File: src/rtl/score_reader.sv
// Score playback sequencer: fetches score entries from memory and sequences each note/rest with a gap.
// Optional SCORE_READER_LOOP_EN macro wraps playback back to entry 0 instead of finishing.
module score_reader #(
    parameter int unsigned BEAT_DIV = 12500000,
    parameter int unsigned GAP_CYC  = 1000000
) (
    input  logic       clk,
    input  logic       rst,
    input  logic       start,
    input  logic       stop,
    input  logic [6:0] mem_len,
    output logic       mem_rd,
    output logic [5:0] mem_addr,
    input  logic [7:0] mem_data,
    output logic [2:0] value_out,
    output logic [1:0] tone_out,
    output logic       note_strobe,
    output logic       busy,
    output logic       done
);

    localparam int unsigned ADDR_W   = 6;
    localparam int unsigned LEN_W    = 7;
    localparam int unsigned MAX_LEN  = 64;
    localparam int unsigned HOLD_MAX = 8 * BEAT_DIV;
    localparam int unsigned CNT_MAX  = (HOLD_MAX > GAP_CYC) ? HOLD_MAX : GAP_CYC;
    localparam int unsigned CNT_W    = $clog2(CNT_MAX + 1);

    typedef enum logic [2:0] {
        S_IDLE,
        S_FETCH,
        S_WAIT,
        S_HOLD,
        S_GAP,
        S_DONE
    } state_e;

    state_e             state_q, state_d;
    logic [LEN_W-1:0]   addr_q, addr_d;
    logic [LEN_W-1:0]   len_q, len_d;
    logic [CNT_W-1:0]   cnt_q, cnt_d;
    logic [2:0]         value_q, value_d;
    logic [1:0]         tone_q, tone_d;
    logic               strobe_q, strobe_d;
    logic               rd_q, rd_d;
    logic [ADDR_W-1:0]  maddr_q, maddr_d;
    logic               busy_q, busy_d;
    logic               done_q, done_d;

    logic [LEN_W-1:0]   eff_len_c;
    logic [LEN_W-1:0]   addr_inc_c;
    logic [CNT_W-1:0]   hold_cnt_c;
    logic               advance_c;

    always_comb begin
        eff_len_c  = (mem_len > LEN_W'(MAX_LEN)) ? LEN_W'(MAX_LEN) : mem_len;
        addr_inc_c = addr_q + LEN_W'(1);
        // Beat counter preload: (dur+1) beats, counted down to zero.
        hold_cnt_c = CNT_W'(BEAT_DIV) * (CNT_W'(mem_data[2:0]) + CNT_W'(1)) - CNT_W'(1);
    end

    // Next-state and registered-output decisions.
    always_comb begin
        state_d   = state_q;
        addr_d    = addr_q;
        len_d     = len_q;
        cnt_d     = cnt_q;
        value_d   = value_q;
        tone_d    = tone_q;
        strobe_d  = 1'b0;
        done_d    = 1'b0;
        advance_c = 1'b0;

        if (stop) begin
            state_d = S_IDLE;
            value_d = 3'd0;
            tone_d  = 2'd0;
        end else begin
            case (state_q)
                S_IDLE: begin
                    if (start) begin
                        addr_d  = '0;
                        len_d   = eff_len_c;
                        state_d = (eff_len_c == '0) ? S_DONE : S_FETCH;
                    end
                end
                S_FETCH: state_d = S_WAIT;
                S_WAIT: begin
                    value_d  = mem_data[7:5];
                    tone_d   = mem_data[4:3];
                    strobe_d = 1'b1;
                    cnt_d    = hold_cnt_c;
                    state_d  = S_HOLD;
                end
                S_HOLD: begin
                    if (cnt_q == '0) begin
                        value_d = 3'd0;
                        if (GAP_CYC == 0) begin
                            advance_c = 1'b1;
                        end else begin
                            cnt_d   = CNT_W'(GAP_CYC - 1);
                            state_d = S_GAP;
                        end
                    end else begin
                        cnt_d = cnt_q - CNT_W'(1);
                    end
                end
                S_GAP: begin
                    if (cnt_q == '0) begin
                        advance_c = 1'b1;
                    end else begin
                        cnt_d = cnt_q - CNT_W'(1);
                    end
                end
                S_DONE: begin
                    done_d  = 1'b1;
                    state_d = S_IDLE;
                end
                default: state_d = S_IDLE;
            endcase

            if (advance_c) begin
                if (addr_inc_c < len_q) begin
                    addr_d  = addr_inc_c;
                    state_d = S_FETCH;
                end else begin
`ifdef SCORE_READER_LOOP_EN
                    addr_d  = '0;
                    state_d = S_FETCH;
`else
                    state_d = S_DONE;
`endif
                end
            end
        end

        rd_d    = (state_d == S_FETCH);
        maddr_d = (state_d == S_FETCH) ? addr_d[ADDR_W-1:0] : '0;
        busy_d  = (state_d != S_IDLE);
    end

    always_ff @(posedge clk or negedge rst) begin
        if (!rst) begin
            state_q  <= S_IDLE;
            addr_q   <= '0;
            len_q    <= '0;
            cnt_q    <= '0;
            value_q  <= 3'd0;
            tone_q   <= 2'd0;
            strobe_q <= 1'b0;
            rd_q     <= 1'b0;
            maddr_q  <= '0;
            busy_q   <= 1'b0;
            done_q   <= 1'b0;
        end else begin
            state_q  <= state_d;
            addr_q   <= addr_d;
            len_q    <= len_d;
            cnt_q    <= cnt_d;
            value_q  <= value_d;
            tone_q   <= tone_d;
            strobe_q <= strobe_d;
            rd_q     <= rd_d;
            maddr_q  <= maddr_d;
            busy_q   <= busy_d;
            done_q   <= done_d;
        end
    end

    assign value_out   = value_q;
    assign tone_out    = tone_q;
    assign note_strobe = strobe_q;
    assign mem_rd      = rd_q;
    assign mem_addr    = maddr_q;
    assign busy        = busy_q;
    assign done        = done_q;

endmodule

File: config.mk
export PLATFORM = ihp-sg13g2
export DESIGN_NAME = score_reader
export DESIGN_NICKNAME = d
export VERILOG_FILES = /design/src/rtl/score_reader.sv
export SDC_FILE = /design/constraint.sdc
export NUM_CORES = 1
export LEC_CHECK = 0
export ABC_AREA = 1
export BUFFER_PORTS_ARGS = -buffer_cell sg13g2_buf_2
export CAP_MARGIN = 20
export CORE_MARGIN = 17
export CORE_UTILIZATION = 33
export CTS_BUF_LIST = sg13g2_buf_4 sg13g2_buf_8 sg13g2_buf_16
export CTS_CLUSTER_DIAMETER = 60
export CTS_CLUSTER_SIZE = 4
export DETAILED_ROUTE_END_ITERATION = 8
export GPL_ROUTABILITY_DRIVEN = 0
export PLACE_DENSITY_LB_ADDON = 0.25
export SLEW_MARGIN = 20
export SYNTH_ARGS = -nofsm -noshare
export SYNTH_HDL_FRONTEND = slang
export SYNTH_SLANG_ARGS = --single-unit
File: constraint.sdc
create_clock -name clk -period 2.9 [get_ports clk]
set_input_delay 0.29 -clock clk [delete_from_list [all_inputs] [get_ports clk]]
set_output_delay 0.29 -clock clk [all_outputs]
set_load 0.03 [all_outputs]
=== Word-level counts from Yosys, hierarchy flattened ===
Cells that the tools add are included.

* Register bits after elaboration: 59
* Bits of input ports: 19
* Output and inout port bits: 15
* Word-level logic and storage cells: 67

* $add $sub $neg: 4
* Multipliers: 1
* Order comparisons: 2
* Eq/ne operators: 8
* Muxes and demuxes: 29
* Bitwise gates (word level): 1
* Reductions and logical operators: 10

{| class="wikitable"
|+ Operators by type and width
! cell !! number
|-
| $pmux W27 S3 || 1
|-
| $mux W27 || 2
|-
| $sub A27 B1 Y27 const B || 2
|-
| $mux W7 || 5
|-
| $logic_not A27 Y1 || 1
|-
| $mux W3 || 8
|-
| $mul A19 B4 Y22 const A || 1
|-
| $pmux W3 S5 || 1
|-
| $mux W6 || 2
|-
| $reduce_bool A3 Y1 || 3
|-
| $add A7 B1 Y7 const B || 1
|-
| $gt A7 B7 Y1 const B || 1
|-
| $logic_not A7 Y1 || 1
|-
| $lt A7 B7 Y1 || 1
|-
| $mux W1 || 7
|-
| $eq A3 B1 Y1 const B || 2
|-
| $eq A3 B2 Y1 const B || 2
|-
| $eq A3 B3 Y1 const B || 2
|-
| $pmux W3 S2 || 1
|-
| $reduce_and A3 Y1 || 2
|-
| $add A3 B1 Y4 const B || 1
|-
| $mux W2 || 2
|-
| $logic_not A3 Y1 || 1
|-
| $ne A3 B3 Y1 const B || 1
|-
| 4 further kinds || 4
|}

=== Depth between registers and ports, before layout ===
Gate-level depths: netlist of run 1.

* Depth in word-level cells: 10
* Gate-level depth with buffers: 14
* Gate-level depth less buffers: 13

=== Least setup slack after synthesis of run 1 ===
Ideal clock, no wire load.

* Path type: register -> register
* Start: register addr_q[0]
* End: register addr_q[3]
* Setup time: 117 ps
* Arrival: 1343 ps
* Data required time: 2783 ps
* Setup slack: 1440 ps
* Cell stages (with the launch flop): 12
* Path buffers: 1
* Clock period less this slack: 1460 ps
* Cells stage by stage: dfrbpq_1 nand2_1 nor3_1 nand3_1 xnor2_1 nor2_1 nor3_2 nand3_1 buf_4 nor2_2 inv_2 nand2_2

* Cells in the longest elaborated chain, start to end: 5

{| class="wikitable"
|+ Ends and longest elaborated chain
! item !! RTL line !! RTL
|-
| from (decl) || 39 || <nowiki>logic [LEN_W-1:0] addr_q, addr_d;</nowiki>
|-
| from (signal assigned) || 157 || <nowiki>addr_q <= addr_d;</nowiki>
|-
| $add A7 B1 Y7 (*) || 57 || <nowiki>addr_inc_c = addr_q + LEN_W'(1);</nowiki>
|-
| $lt A7 B7 Y1 || 123 || <nowiki>if (addr_inc_c < len_q) begin</nowiki>
|-
| $mux W7 (*) || 123 ||
|-
| $mux W7 (*) || 122 || <nowiki>if (advance_c) begin</nowiki>
|-
| $mux W6 (*) || 74 || <nowiki>if (stop) begin</nowiki>
|-
| named net addr_d[3] || 39 ||
|}

Mark *: on every way through the listed nets, which the timed path passes. The rest lies on a longest branch.
A chain may end at the register's enable or synchronous reset.

=== Worst setup path in the final report of run 1 ===
* Start: register cnt_q[3]
* End: register cnt_q[15]

* Cells in the longest elaborated chain, start to end: 3
* Elaborated cells between the ends (all ways): 7
* Classes of those cells: add/sub (1); eq/ne (1); mux (3); reduce/logical (2)

{| class="wikitable"
|+ Ends and longest elaborated chain
! item !! RTL line !! RTL
|-
| from (decl) || 41 || <nowiki>logic [CNT_W-1:0] cnt_q, cnt_d;</nowiki>
|-
| from (signal assigned) || 159 || <nowiki>cnt_q <= cnt_d;</nowiki>
|-
| $sub A27 B1 Y27 / $logic_not A27 Y1 (equally long branches) || - ||
|-
| $mux W27 (tied with other cells) || 109 || <nowiki>if (cnt_q == '0) begin</nowiki>
|-
| $pmux W27 S3 / $reduce_and A3 Y1 (equally long branches) || - ||
|}

Several ways; a longest one is shown, not always the timed one. The select of a mux whose other input is x is not followed.

==> out/summary.json, run 1 <==
{
  "cts_hold_repair.buffers": 6,
  "critical_path.max_fanout": 8,
  "floorplan.io_pins": 34,
  "ctsRootBufferMaster": "sg13g2_buf_4",
  "syn_nets": 423,
  "drtIter0Drc": 91,
  "dieHeight_um": 166,
  "internal-power_mw": 2.30,
  "antenna_found_initial": 0,
  "worst-slew-pin-transition_ps": 326,
  "failing_checks": "max-fanout violations",
  "chipWidth_um": 166,
  "layout-drive-gt1-share_pct": 13.6,
  "regToRegStartpoint": "cnt_q[3]$_DFFE_PN0P_",
  "grt_pass1_vias": 2879,
  "syn_area_um2": 5740,
  "ys_warn_count": 1,
  "worst_setup_path_end_kind": "flip-flop",
  "post-dp-hpwl_um": 7970,
  "seqPwrFrac_pct": 48.5,
  "core_region_area_um2": 16900,
  "worst_ep_arrival_time_ps": 2300,
  "setup_ws_ps": 929,
  "grt_start_max_net_pins": 17,
  "clkSlewWorstSetupHoldPaths_ps": 30,
  "result_of_the_run": "finished, violations left",
  "fmax_ghz": 0.507,
  "drt-metal2-wl_um": 5490,
  "total_cts_buffers": 17,
  "slew_violations": 0,
  "seqCellArea_um2": 2890,
  "worst_skew_pair.late_latency_ps": 460,
  "antenna_left": 0,
  "sw_frac_of_total_pct": 20.0,
  "comb_power_share_pct": 11.3,
  "post-route-cell-area_um2": 6960,
  "metal4WireLength_um": 160,
  "yosys_register_bits": 59,
  "wirelength_um": 10200,
  "power.ir.vdd_worst_mv": 6.31,
  "synth_top_cells_by_area": "sg13g2_dfrbpq_1, sg13g2_nand2_1, sg13g2_inv_1, sg13g2_nor2_1, sg13g2_o21ai_1",
  "rrSetupSlack_ps": 930,
  "pwr_density_cell_nw_per_um2": 413,
  "final_cell_mix": "sg13g2_inv_1, sg13g2_nand2_1, sg13g2_dfrbpq_1",
  "multiInputGateArea_um2": 2360,
  "hold_path_depth": 2,
  "synth.yosys.seq_area_share_pct": 50.4,
  "num-nets-final": 494,
  "post-synth-top-area-cell": "sg13g2_dfrbpq_1",
  "report.final.setup_viol": 0,
  "grt.overflow.total": 0,
  "wire_length_on_metal3_um": 4570,
  "synthToLayoutAreaGrowth_pct": 21.4,
  "crit_path_start_kind": "flip-flop",
  "floorplan.die_area_um2": 27500,
  "synth-main-ff-cell": "sg13g2_dfrbpq_1",
  "timing.critical_path.cells": "nor3_2 -> nand3_1 -> nor3_2 -> nand2_1 -> nor3_1 -> nand2_1 -> nand2_2 -> buf_1 -> inv_2 -> nand2_1 -> nor2_1 -> a21oi_1",
  "tritoncts_num_sinks": 59,
  "all_layer_global_routing_usage_pct": 5.42,
  "fillCellCount": 1047,
  "number_of_violations_of_the_max_capacitance_limit": 0,
  "post_synth_inst_count": 404,
  "n_antenna_cell": 0,
  "min_period_ps": 1970,
  "setup_total_negative_slack_ps": 0,
  "dpl_cell_area_um2": 6080,
  "static_leakage_nw": 664,
  "via_per_inst": 5.66,
  "worst_path_class_setup": "reg -> reg",
  "cpMaxStageDelayCell": "sg13g2_nand2_1",
  "layout_commonest_cell": "sg13g2_inv_1",
  "slew-limit-headroom_pct": 87.0,
  "synth_top_area_share_pct": 50.4,
  "r2r_end": "cnt_q[15]$_DFFE_PN0P_",
  "hold_path.class": "in -> reg",
  "cts_tree": "done",
  "critical_path_required_ps": 3230,
  "n_tap_cell": 0,
  "worst_hold_startpoint": "stop",
  "p_sw_mw": 0.576,
  "layout_skew_ps": 8.93,
  "count_of_port_buffers_added_during_placement": 33,
  "count_of_vias_placed_by_the_detailed_router": 2707,
  "clock_h_tree_levels": 4,
  "holdPathEnd": "done$_DFF_PN0_",
  "final_core_util_pct": 41.2,
  "clk_path_buf_depth": 2,
  "ys_types": 27,
  "post_route_clock_period_utilization_pct": 68.0,
  "synth.avg_cell_area_um2": 14.2,
  "timing.critical_path.mode_cell": "sg13g2_nand2_1",
  "drt_first_pass_iters": 4,
  "critPathMaxStageDelay_ps": 210,
  "post_drt_wl_per_cell_um": 21.4,
  "grt_setup_unrepaired": "no",
  "pre_cts_ws_ps": 942,
  "final-hold-violation-count": 0,
  "grt_first_pass_wirelength_um": 17100,
  "start_util_pct": 33.9,
  "power.share.clock_pct": 40.2,
  "ff2ff_path_depth": 12,
  "detail_route.drc_violations": 0,
  "placement_rows": 34,
  "drv_fanout": 1,
  "cts_post_setup_buffers_inserted": 0,
  "post_cts_resized": 0
}
==> worst max-delay path: cells and delay by family (launching register included) <==
family | cells | cell delay [ps]
flip-flops | 1 | 200
AO/OA/AOI/OAI | 1 | 60
AND/OR/NAND/NOR | 9 | 1250
buffers and inverters | 2 | 340
==> per-layer routing <==
layer | part of all wire, % | global-route usage [%] | vias up
Metal1 | - | - | 1483
Metal4 | 1.6 | 0 | 0
Metal5 | 0 | 0 | -
Metal3 | 45 | 8.57 | 29
Metal2 | 54 | 13.7 | 1195
==> synthesized netlist by cell type (4+ instances only) <==
master and count:
sg13g2_nor2_2 4, sg13g2_a22oi_1 12, sg13g2_dfrbpq_1 59, sg13g2_a21oi_1 18
sg13g2_nor2b_1 7, sg13g2_nor3_1 10, sg13g2_xnor2_1 10, sg13g2_inv_1 69
sg13g2_nor2_1 51, sg13g2_nand2_2 4, sg13g2_nand3_1 22, sg13g2_inv_2 4
sg13g2_nand2b_1 5, sg13g2_nand2_1 66, sg13g2_o21ai_1 38
==> area by class of cell <==
class	instances	area share (%)
inverters	73	5.81
repair buffers	58	7.82
clock buffers	17	10.6
clock inverters	5	0.391
multi-input cells	266	33.8
flip-flops and latches	59	41.5
==> worst max-delay path by stage <==
| stage | slack (ps) | startpoint | depth (start not counted) | end |
|---|---|---|---|---|
| floorplan | 1440 | addr_q[0]$_DFF_PN0_ | 11 | addr_q[3]$_DFF_PN0_ |
| global placement | 1000 | cnt_q[2]$_DFFE_PN0P_ | 12 | cnt_q[15]$_DFFE_PN0P_ |
| detailed placement | 940 | cnt_q[3]$_DFFE_PN0P_ | 12 | cnt_q[15]$_DFFE_PN0P_ |
| CTS | 930 | cnt_q[0]$_DFFE_PN0P_ | 12 | cnt_q[15]$_DFFE_PN0P_ |
| global route | 730 | cnt_q[2]$_DFFE_PN0P_ | 12 | cnt_q[23]$_DFFE_PN0P_ |
| finish | 930 | cnt_q[3]$_DFFE_PN0P_ | 12 | cnt_q[15]$_DFFE_PN0P_ |
==> kinds of logic (layout without fill, tap and decap cells) <==
family / count (synthesis) / count (layout) / share of synthesized area [%]
simple gates: 183 / 183 / 26.3
xor+xnor: 12 / 12 / 3.04
flops: 59 / 59 / 50.4
buf+inv: 79 / 153 / 8.54
compound gates: 71 / 71 / 11.8
==> metrics by stage <==
stage	cells	total power, mW	hold slack (ps)
3_5_place_dp	449	1.73	287
3_3_place_gp	449	1.72	281
5_1_grt	478	3.00	3.24
6_report	478	2.87	17.6
2_1_floorplan	404	1.62	270
4_1_cts	477	2.90	4.21
==> registers in the layout (all words and copies together), names as in the netlist <==
name	count
cnt_q	27
addr_q	7
len_q	7
mem_addr	6
state_q	3
value_out	3
tone_out	2
busy	1
done	1
mem_rd	1
note_strobe	1
==> power groups by stage <==
stage               Sequential [mW]  Combinational [mW]  Clock, mW
floorplan                      1.40               0.224          0
global placement               1.40               0.317          0
detailed placement             1.40               0.321          0
CTS                            1.40               0.327       1.18
global route                   1.41               0.375       1.22
finish                         1.39               0.325       1.15
Power figures use the tool's default switching activity.
==> inputs of run 2 (changes only) <==
- clock period: 2.9 -> 2 ns (I/O delays scaled with it)
==> out/summary.json, run 2 (synthesized netlist as in run 1, its figures left out) <==
{
  "floorplan.io_pins": {"value": 34, "change": "unchanged"},
  "num-nets-final": {"value": 510, "change": "was 494"},
  "n_tap_cell": {"value": 0, "change": "unchanged"},
  "count_of_port_buffers_added_during_placement": {"value": 33, "change": "unchanged"},
  "result_of_the_run": {"value": "finished, violations left", "change": "unchanged"},
  "setup_ws": {"value": 280, "unit": "ps", "change": "was 929 ps"},
  "internal-power": {"value": 3.35, "unit": "mW", "change": "was 2.30 mW"},
  "final_cell_mix": {"value": "sg13g2_inv_1, sg13g2_nand2_1, sg13g2_dfrbpq_1", "change": "unchanged"},
  "floorplan.die_area": {"value": 27500, "unit": "µm²", "change": "unchanged"},
  "pre_cts_ws": {"value": 209, "unit": "ps", "change": "was 942 ps"},
  "fmax": {"value": 0.581, "unit": "GHz", "change": "was 0.507 GHz"},
  "critical_path.max_fanout": {"value": 8, "change": "unchanged"},
  "report.final.setup_viol": {"value": 0, "change": "unchanged"},
  "cpMaxStageDelayCell": {"value": "sg13g2_dfrbpq_1", "change": "was sg13g2_nand2_1"},
  "largest_register_ff_count": {"value": 27, "change": "unchanged"},
  "hold_path.class": {"value": "in -> reg", "change": "unchanged"},
  "post_drt_wl_per_cell": {"value": 21.3, "unit": "µm", "change": "was 21.4 µm"},
  "grt_first_pass_wirelength": {"value": 17700, "unit": "µm", "change": "was 17100 µm"},
  "number_of_buffers_and_inverters_on_the_critical_path": {"value": 2, "change": "unchanged"},
  "wire_length_on_metal3": {"value": 4710, "unit": "µm", "change": "was 4570 µm"},
  "grt_start_max_net_pins": {"value": 17, "change": "unchanged"},
  "slew_violations": {"value": 0, "change": "unchanged"},
  "critical_path_required": {"value": 2340, "unit": "ps", "change": "was 3230 ps"},
  "metal4WireLength": {"value": 186, "unit": "µm", "change": "was 160 µm"},
  "final-hold-violation-count": {"value": 0, "change": "unchanged"},
  "grt.overflow.total": {"value": 0, "change": "unchanged"},
  "detail_route.drc_violations": {"value": 0, "change": "unchanged"},
  "worst_path_class_setup": {"value": "reg -> reg", "change": "unchanged"},
  "cp_top_family": {"value": "simple AND/OR/NAND/NOR gates", "change": "unchanged"},
  "ctsRootBufferMaster": {"value": "sg13g2_buf_4", "change": "unchanged"},
  "start_util": {"value": 33.9, "unit": "%", "change": "unchanged"},
  "number_of_violations_of_the_max_capacitance_limit": {"value": 0, "change": "unchanged"},
  "antenna_found_initial": {"value": 0, "change": "unchanged"},
  "antenna_left": {"value": 0, "change": "unchanged"},
  "sw_frac_of_total": {"value": 19.9, "unit": "%", "change": "was 20.0%"},
  "worst_skew_pair.late_latency": {"value": 460, "unit": "ps", "change": "about the same"},
  "post_cts_resized": {"value": 0, "change": "unchanged"},
  "timing.hold.ws": {"value": 27.2, "unit": "ps", "change": "was 17.6 ps"},
  "pwr_density_cell": {"value": 582, "unit": "nW/µm²", "change": "was 413 nW/µm²"},
  "seqPwrFrac": {"value": 48.4, "unit": "%", "change": "was 48.5%"},
  "placement_rows": {"value": 34, "change": "unchanged"},
  "n_antenna_cell": {"value": 0, "change": "unchanged"},
  "worst_setup_path_end_kind": {"value": "flip-flop", "change": "unchanged"},
  "via_per_inst": {"value": 5.64, "change": "was 5.66"},
  "max_flop_register": {"value": "cnt_q", "change": "unchanged"},
  "tritoncts_num_sinks": {"value": 59, "change": "unchanged"},
  "grt_pass1_vias": {"value": 2979, "change": "was 2879"},
  "failing_checks": {"value": "max-fanout violations", "change": "unchanged"},
  "power.share.clock": {"value": 40.0, "unit": "%", "change": "was 40.2%"},
  "setup_total_negative_slack": {"value": 0, "unit": "ps", "change": "unchanged"},
  "grt_setup_unrepaired": {"value": "no", "change": "unchanged"},
  "power.ir.vdd_worst": {"value": 4.36, "unit": "mV", "change": "was 6.31 mV"},
  "comb_power_share": {"value": 11.6, "unit": "%", "change": "was 11.3%"},
  "worst_ep_arrival_time": {"value": 2060, "unit": "ps", "change": "was 2300 ps"},
  "slew-limit-headroom": {"value": 84.7, "unit": "%", "change": "was 87.0%"},
  "all_layer_global_routing_usage": {"value": 5.55, "unit": "%", "change": "was 5.42%"},
  "clock_h_tree_levels": {"value": 4, "change": "unchanged"},
  "crit_path_start_kind": {"value": "flip-flop", "change": "unchanged"},
  "core_region_area": {"value": 16900, "unit": "µm²", "change": "unchanged"},
  "layout-drive-gt1-share": {"value": 13.8, "unit": "%", "change": "was 13.6%"},
  "wirelength": {"value": 10500, "unit": "µm", "change": "was 10200 µm"},
  "drt_first_pass_iters": {"value": 4, "change": "unchanged"},
  "drv_fanout": {"value": 1, "change": "unchanged"},
  "layout_skew": {"value": 8.17, "unit": "ps", "change": "was 8.93 ps"},
  "drt-metal2-wl": {"value": 5600, "unit": "µm", "change": "was 5490 µm"},
  "critPathMaxStageDelay": {"value": 250, "unit": "ps", "change": "was 210 ps"},
  "clk_path_buf_depth": {"value": 2, "change": "unchanged"},
  "total_cts_buffers": {"value": 17, "change": "unchanged"},
  "top_layer_used": {"value": "Metal4", "change": "unchanged"},
  "count_of_vias_placed_by_the_detailed_router": {"value": 2784, "change": "was 2707"},
  "timing.critical_path.cells": {"value": "nand2_1 -> nor3_1 -> nand3_1 -> xnor2_1 -> nor2_1 -> nor3_2 -> nand3_1 -> buf_1 -> nor2b_1 -> inv_1 -> nand2_1", "change": "was nor3_2 -> nand3_1 -> nor3_2 -> nand2_1 -> nor3_1 -> nand2_1 -> nand2_2 -> buf_1 -> inv_2 -> nand2_1 -> nor2_1 -> a21oi_1"},
  "chipWidth": {"value": 166, "unit": "µm", "change": "unchanged"},
  "static_leakage": {"value": 648, "unit": "nW", "change": "was 664 nW"},
  "post_route_clock_period_utilization": {"value": 86.0, "unit": "%", "change": "was 68.0%"},
  "drtIter0Drc": {"value": 141, "change": "was 91"},
  "worst-slew-pin-transition": {"value": 383, "unit": "ps", "change": "was 326 ps"},
  "dieHeight": {"value": 166, "unit": "µm", "change": "unchanged"},
  "reg_top3": {"value": "cnt_q x27, addr_q x7, len_q x7", "change": "unchanged"},
  "post-dp-hpwl": {"value": 7960, "unit": "µm", "change": "was 7970 µm"},
  "cts_tree": {"value": "done", "change": "unchanged"},
  "min_period": {"value": 1720, "unit": "ps", "change": "was 1970 ps"},
  "synthToLayoutAreaGrowth": {"value": 25.2, "unit": "%", "change": "was 21.4%"},
  "p_sw": {"value": 0.832, "unit": "mW", "change": "was 0.576 mW"},
  "clkSlewWorstSetupHoldPaths": {"value": 30, "unit": "ps", "change": "about the same"},
  "layout_commonest_cell": {"value": "sg13g2_inv_1", "change": "unchanged"}
}
## run 2: layout make-up
type	count	area (µm²)
fill	1053	9720
sequential	59	2890
multi-input combinational	266	2360
timing repair buffer	74	762
clock buffer	17	740
inverter	73	405
clock inverter	5	27.2
## run 2: routing by layer
layer | vias to the layer above | track usage, %
Metal1 | 1512 | -
Metal3 | 43 | 8.93
Metal5 | - | 0
Metal4 | 0 | 0
Metal2 | 1229 | 13.9
## run 2: repair_timing
action / 4_1_cts / 5_1_grt
endpoints found under the setup margin: 0 / 4
setup buffers: 0 / 3
hold buffers: 16 / 0
hold endpoints to repair: 17 / 0
## run 2: final timing paths
check                           slack [ps]  cells past startpoint               endpoint                  start
worst max-delay path                   280                     11    addr_q[1]$_DFF_PN0_    addr_q[0]$_DFF_PN0_
worst min register to register         300                      2  cnt_q[19]$_DFFE_PN0P_  cnt_q[19]$_DFFE_PN0P_
min in group asynchronous              370                      2  cnt_q[25]$_DFFE_PN0P_                    rst
worst min-delay path                    30                      3   len_q[6]$_DFFE_PN0P_             mem_len[6]
max in group asynchronous             1060                      4  cnt_q[17]$_DFFE_PN0P_                    rst
worst max register to register         280                     11    addr_q[1]$_DFF_PN0_    addr_q[0]$_DFF_PN0_
## run 2: worst min-delay path: stages
cell,delay (ps)
sg13g2_buf_2,60
sg13g2_nor2_1,90
sg13g2_a21oi_1,60
## run 2: metrics by stage
stage	instances	util (%)	power, mW	area (µm²)
after global placement	453	36.3	2.49	6130
final	494	42.5	4.18	7180
after global routing	494	42.5	4.35	7180
after CTS	491	42.4	4.21	7160
after detailed placement	453	36.3	2.50	6130
after floorplan	404	-	2.35	5740
## run 2: power groups by stage
stage / sequential, mW / clock (mW) / combinational (mW)
2_1_floorplan: 2.03 / 0 / 0.325
3_3_place_gp: 2.03 / 0 / 0.457
3_5_place_dp: 2.03 / 0 / 0.466
4_1_cts: 2.02 / 1.70 / 0.489
5_1_grt: 2.04 / 1.76 / 0.556
6_report: 2.02 / 1.67 / 0.486
==> inputs of run 3 (changes only) <==
- clock period: 2 -> 2.1 ns (I/O delays scaled with it)
==> out/summary.json, run 3 (synthesized netlist as in run 1, its figures left out) <==
{
  "clkSlewWorstSetupHoldPaths": {"value": 30, "unit": "ps", "change": "about the same"},
  "drtIter0Drc": {"value": 133, "change": "was 141"},
  "worst-slew-pin-transition": {"value": 326, "unit": "ps", "change": "was 383 ps"},
  "fmax": {"value": 0.536, "unit": "GHz", "change": "was 0.581 GHz"},
  "slew_violations": {"value": 0, "change": "unchanged"},
  "grtUsagemetal2": {"value": 13.1, "unit": "%", "change": "was 13.9%"},
  "cts_post_setup_buffers_inserted": {"value": 0, "change": "unchanged"},
  "reg_top3": {"value": "cnt_q x27, addr_q x7, len_q x7", "change": "unchanged"},
  "chipWidth": {"value": 166, "unit": "µm", "change": "unchanged"},
  "number_of_violations_of_the_max_capacitance_limit": {"value": 0, "change": "unchanged"},
  "count_of_vias_placed_by_the_detailed_router": {"value": 2711, "change": "was 2784"},
  "tritoncts_num_sinks": {"value": 59, "change": "unchanged"},
  "metal4_usage": {"value": 0, "unit": "%", "change": "unchanged"},
  "drt_first_pass_iters": {"value": 4, "change": "unchanged"},
  "layout-drive-gt1-share": {"value": 13.6, "unit": "%", "change": "was 13.8%"},
  "setup_total_negative_slack": {"value": 0, "unit": "ps", "change": "unchanged"},
  "critical_path_required": {"value": 2440, "unit": "ps", "change": "was 2340 ps"},
  "grt_setup_unrepaired": {"value": "no", "change": "unchanged"},
  "grt.overflow.total": {"value": 0, "change": "unchanged"},
  "pwr_density_cell": {"value": 561, "unit": "nW/µm²", "change": "was 582 nW/µm²"},
  "post-dp-hpwl": {"value": 7850, "unit": "µm", "change": "was 7960 µm"},
  "floorplan.io_pins": {"value": 34, "change": "unchanged"},
  "grt_first_pass_wirelength": {"value": 16700, "unit": "µm", "change": "was 17700 µm"},
  "worst_ep_arrival_time": {"value": 2200, "unit": "ps", "change": "was 2060 ps"},
  "result_of_the_run": {"value": "finished, violations left", "change": "unchanged"},
  "placement_rows": {"value": 34, "change": "unchanged"},
  "post_route_clock_period_utilization": {"value": 88.9, "unit": "%", "change": "was 86.0%"},
  "drv_fanout": {"value": 1, "change": "unchanged"},
  "grt_most_used_layer": {"value": "Metal2", "change": "unchanged"},
  "total_cts_buffers": {"value": 17, "change": "unchanged"},
  "all_layer_global_routing_usage": {"value": 5.32, "unit": "%", "change": "was 5.55%"},
  "worst_hold_startpoint": {"value": "mem_data[1]", "change": "was mem_len[6]"},
  "antenna_left": {"value": 0, "change": "unchanged"},
  "n_antenna_cell": {"value": 0, "change": "unchanged"},
  "failing_checks": {"value": "max-fanout violations", "change": "unchanged"},
  "detail_route.drc_violations": {"value": 0, "change": "unchanged"},
  "floorplan.die_area": {"value": 27500, "unit": "µm²", "change": "unchanged"},
  "grt_start_max_net_pins": {"value": 17, "change": "unchanged"},
  "wirelength": {"value": 10200, "unit": "µm", "change": "was 10500 µm"},
  "antenna_found_initial": {"value": 0, "change": "unchanged"},
  "hold_path.class": {"value": "in -> reg", "change": "unchanged"},
  "groute.layer.metal3.usage": {"value": 8.70, "unit": "%", "change": "was 8.93%"},
  "crit_path_start_kind": {"value": "flip-flop", "change": "unchanged"},
  "layout_commonest_cell": {"value": "sg13g2_inv_1", "change": "unchanged"},
  "min_period": {"value": 1870, "unit": "ps", "change": "was 1720 ps"},
  "setup_ws": {"value": 233, "unit": "ps", "change": "was 280 ps"},
  "report.final.setup_viol": {"value": 0, "change": "unchanged"},
  "worst_setup_path_end_kind": {"value": "flip-flop", "change": "unchanged"},
  "static_leakage": {"value": 657, "unit": "nW", "change": "was 648 nW"},
  "n_tap_cell": {"value": 0, "change": "unchanged"},
  "timing.critical_path.from": {"value": "cnt_q[2]$_DFFE_PN0P_", "change": "was addr_q[0]$_DFF_PN0_"},
  "grt_pass1_vias": {"value": 2760, "change": "was 2979"},
  "num-nets-final": {"value": 500, "change": "was 510"},
  "critical_path.max_fanout": {"value": 8, "change": "unchanged"},
  "post_drt_wl_per_cell": {"value": 21.1, "unit": "µm", "change": "was 21.3 µm"},
  "max_flop_register": {"value": "cnt_q", "change": "unchanged"},
  "clk_path_buf_depth": {"value": 2, "change": "unchanged"},
  "power.ir.vdd_worst": {"value": 8.18, "unit": "mV", "change": "was 4.36 mV"},
  "worst_skew_pair.late_latency": {"value": 460, "unit": "ps", "change": "about the same"},
  "via_per_inst": {"value": 5.60, "change": "was 5.64"},
  "clock_h_tree_levels": {"value": 4, "change": "unchanged"},
  "count_of_port_buffers_added_during_placement": {"value": 33, "change": "unchanged"},
  "dieHeight": {"value": 166, "unit": "µm", "change": "unchanged"},
  "start_util": {"value": 33.9, "unit": "%", "change": "unchanged"},
  "largest_register_ff_count": {"value": 27, "change": "unchanged"},
  "regToRegStartpoint": {"value": "cnt_q[2]$_DFFE_PN0P_", "change": "was addr_q[0]$_DFF_PN0_"},
  "layout_skew": {"value": 7.17, "unit": "ps", "change": "was 8.17 ps"},
  "cts_tree": {"value": "done", "change": "unchanged"},
  "worst_path_class_setup": {"value": "reg -> reg", "change": "unchanged"},
  "pre_cts_ws": {"value": 222, "unit": "ps", "change": "was 209 ps"},
  "final_cell_mix": {"value": "sg13g2_inv_1, sg13g2_nand2_1, sg13g2_dfrbpq_1", "change": "unchanged"},
  "synthToLayoutAreaGrowth": {"value": 23.1, "unit": "%", "change": "was 25.2%"},
  "core_region_area": {"value": 16900, "unit": "µm²", "change": "unchanged"},
  "ctsRootBufferMaster": {"value": "sg13g2_buf_4", "change": "unchanged"},
  "final-hold-violation-count": {"value": 0, "change": "unchanged"},
  "final_core_util": {"value": 41.8, "unit": "%", "change": "was 42.5%"},
  "slew-limit-headroom": {"value": 87.0, "unit": "%", "change": "was 84.7%"}
}
## run 3: cell types whose count changed in the layout (fill, tap and decap cells not counted), sizes merged
cell | previous run | this run
buf | 75 | 68
dlygate4sd3 | 16 | 13
## run 3: metrics by stage
step	power (mW)	cells	hold WS [ps]	area, µm²
2_1_floorplan	2.24	404	270	5740
3_3_place_gp	2.37	449	281	6080
3_5_place_dp	2.37	449	283	6080
4_1_cts	3.99	483	4.07	7050
5_1_grt	4.13	484	8.31	7060
6_report	3.96	484	25.1	7060
## run 3: final cells by class
type | instances | area (µm²)
multi-input combinational | 266 | 2360
timing repair buffer | 64 | 644
fill | 1049 | 9840
clock buffer | 17 | 740
clock inverter | 5 | 27.2
inverter | 73 | 405
sequential | 59 | 2890
## run 3: timing repair
| item | CTS | global route |
|---|---|---|
| hold endpoints to repair | 12 | 1 |
| gates resized for setup | 0 | 0 |
| hold buffers | 12 | 1 |
## run 3: worst max-delay path, cell delays in order (launching register included)
cell and delay (ps):
sg13g2_dfrbpq_1 200, sg13g2_nor3_2 120, sg13g2_nand3_1 200, sg13g2_nor3_2 190, sg13g2_nand4_1 280, sg13g2_nor3_2 150
sg13g2_nand3_1 250, sg13g2_buf_1 200, sg13g2_nor2b_1 90, sg13g2_inv_1 40, sg13g2_nand2_1 30
## run 3: report_power, final
part           internal (mW)  switching, mW
clock network           1.17          0.420
registers               1.82          0.103
logic                  0.190          0.258
total                   3.18          0.781
## run 3: worst paths after layout
| path | slack [ps] | depth (start not counted) | to |
|---|---|---|---|
| max in group asynchronous | 1200 | 4 | state_q[0]$_DFF_PN0_ |
| min reg2reg | 290 | 2 | tone_out[0]$_DFFE_PN0P_ |
| min | 30 | 3 | cnt_q[6]$_DFFE_PN0P_ |
| max | 230 | 10 | addr_q[1]$_DFF_PN0_ |
| min in group asynchronous | 370 | 2 | cnt_q[11]$_DFFE_PN0P_ |
| max reg2reg | 230 | 10 | addr_q[1]$_DFF_PN0_ |
## run 3: routing by layer
| metal | wire [µm] | vias to the layer above |
|---|---|---|
| Metal1 | - | 1499 |
| Metal5 | 0 | - |
| Metal4 | 162 | 0 |
| Metal2 | 5410 | 1186 |
| Metal3 | 4660 | 26 |
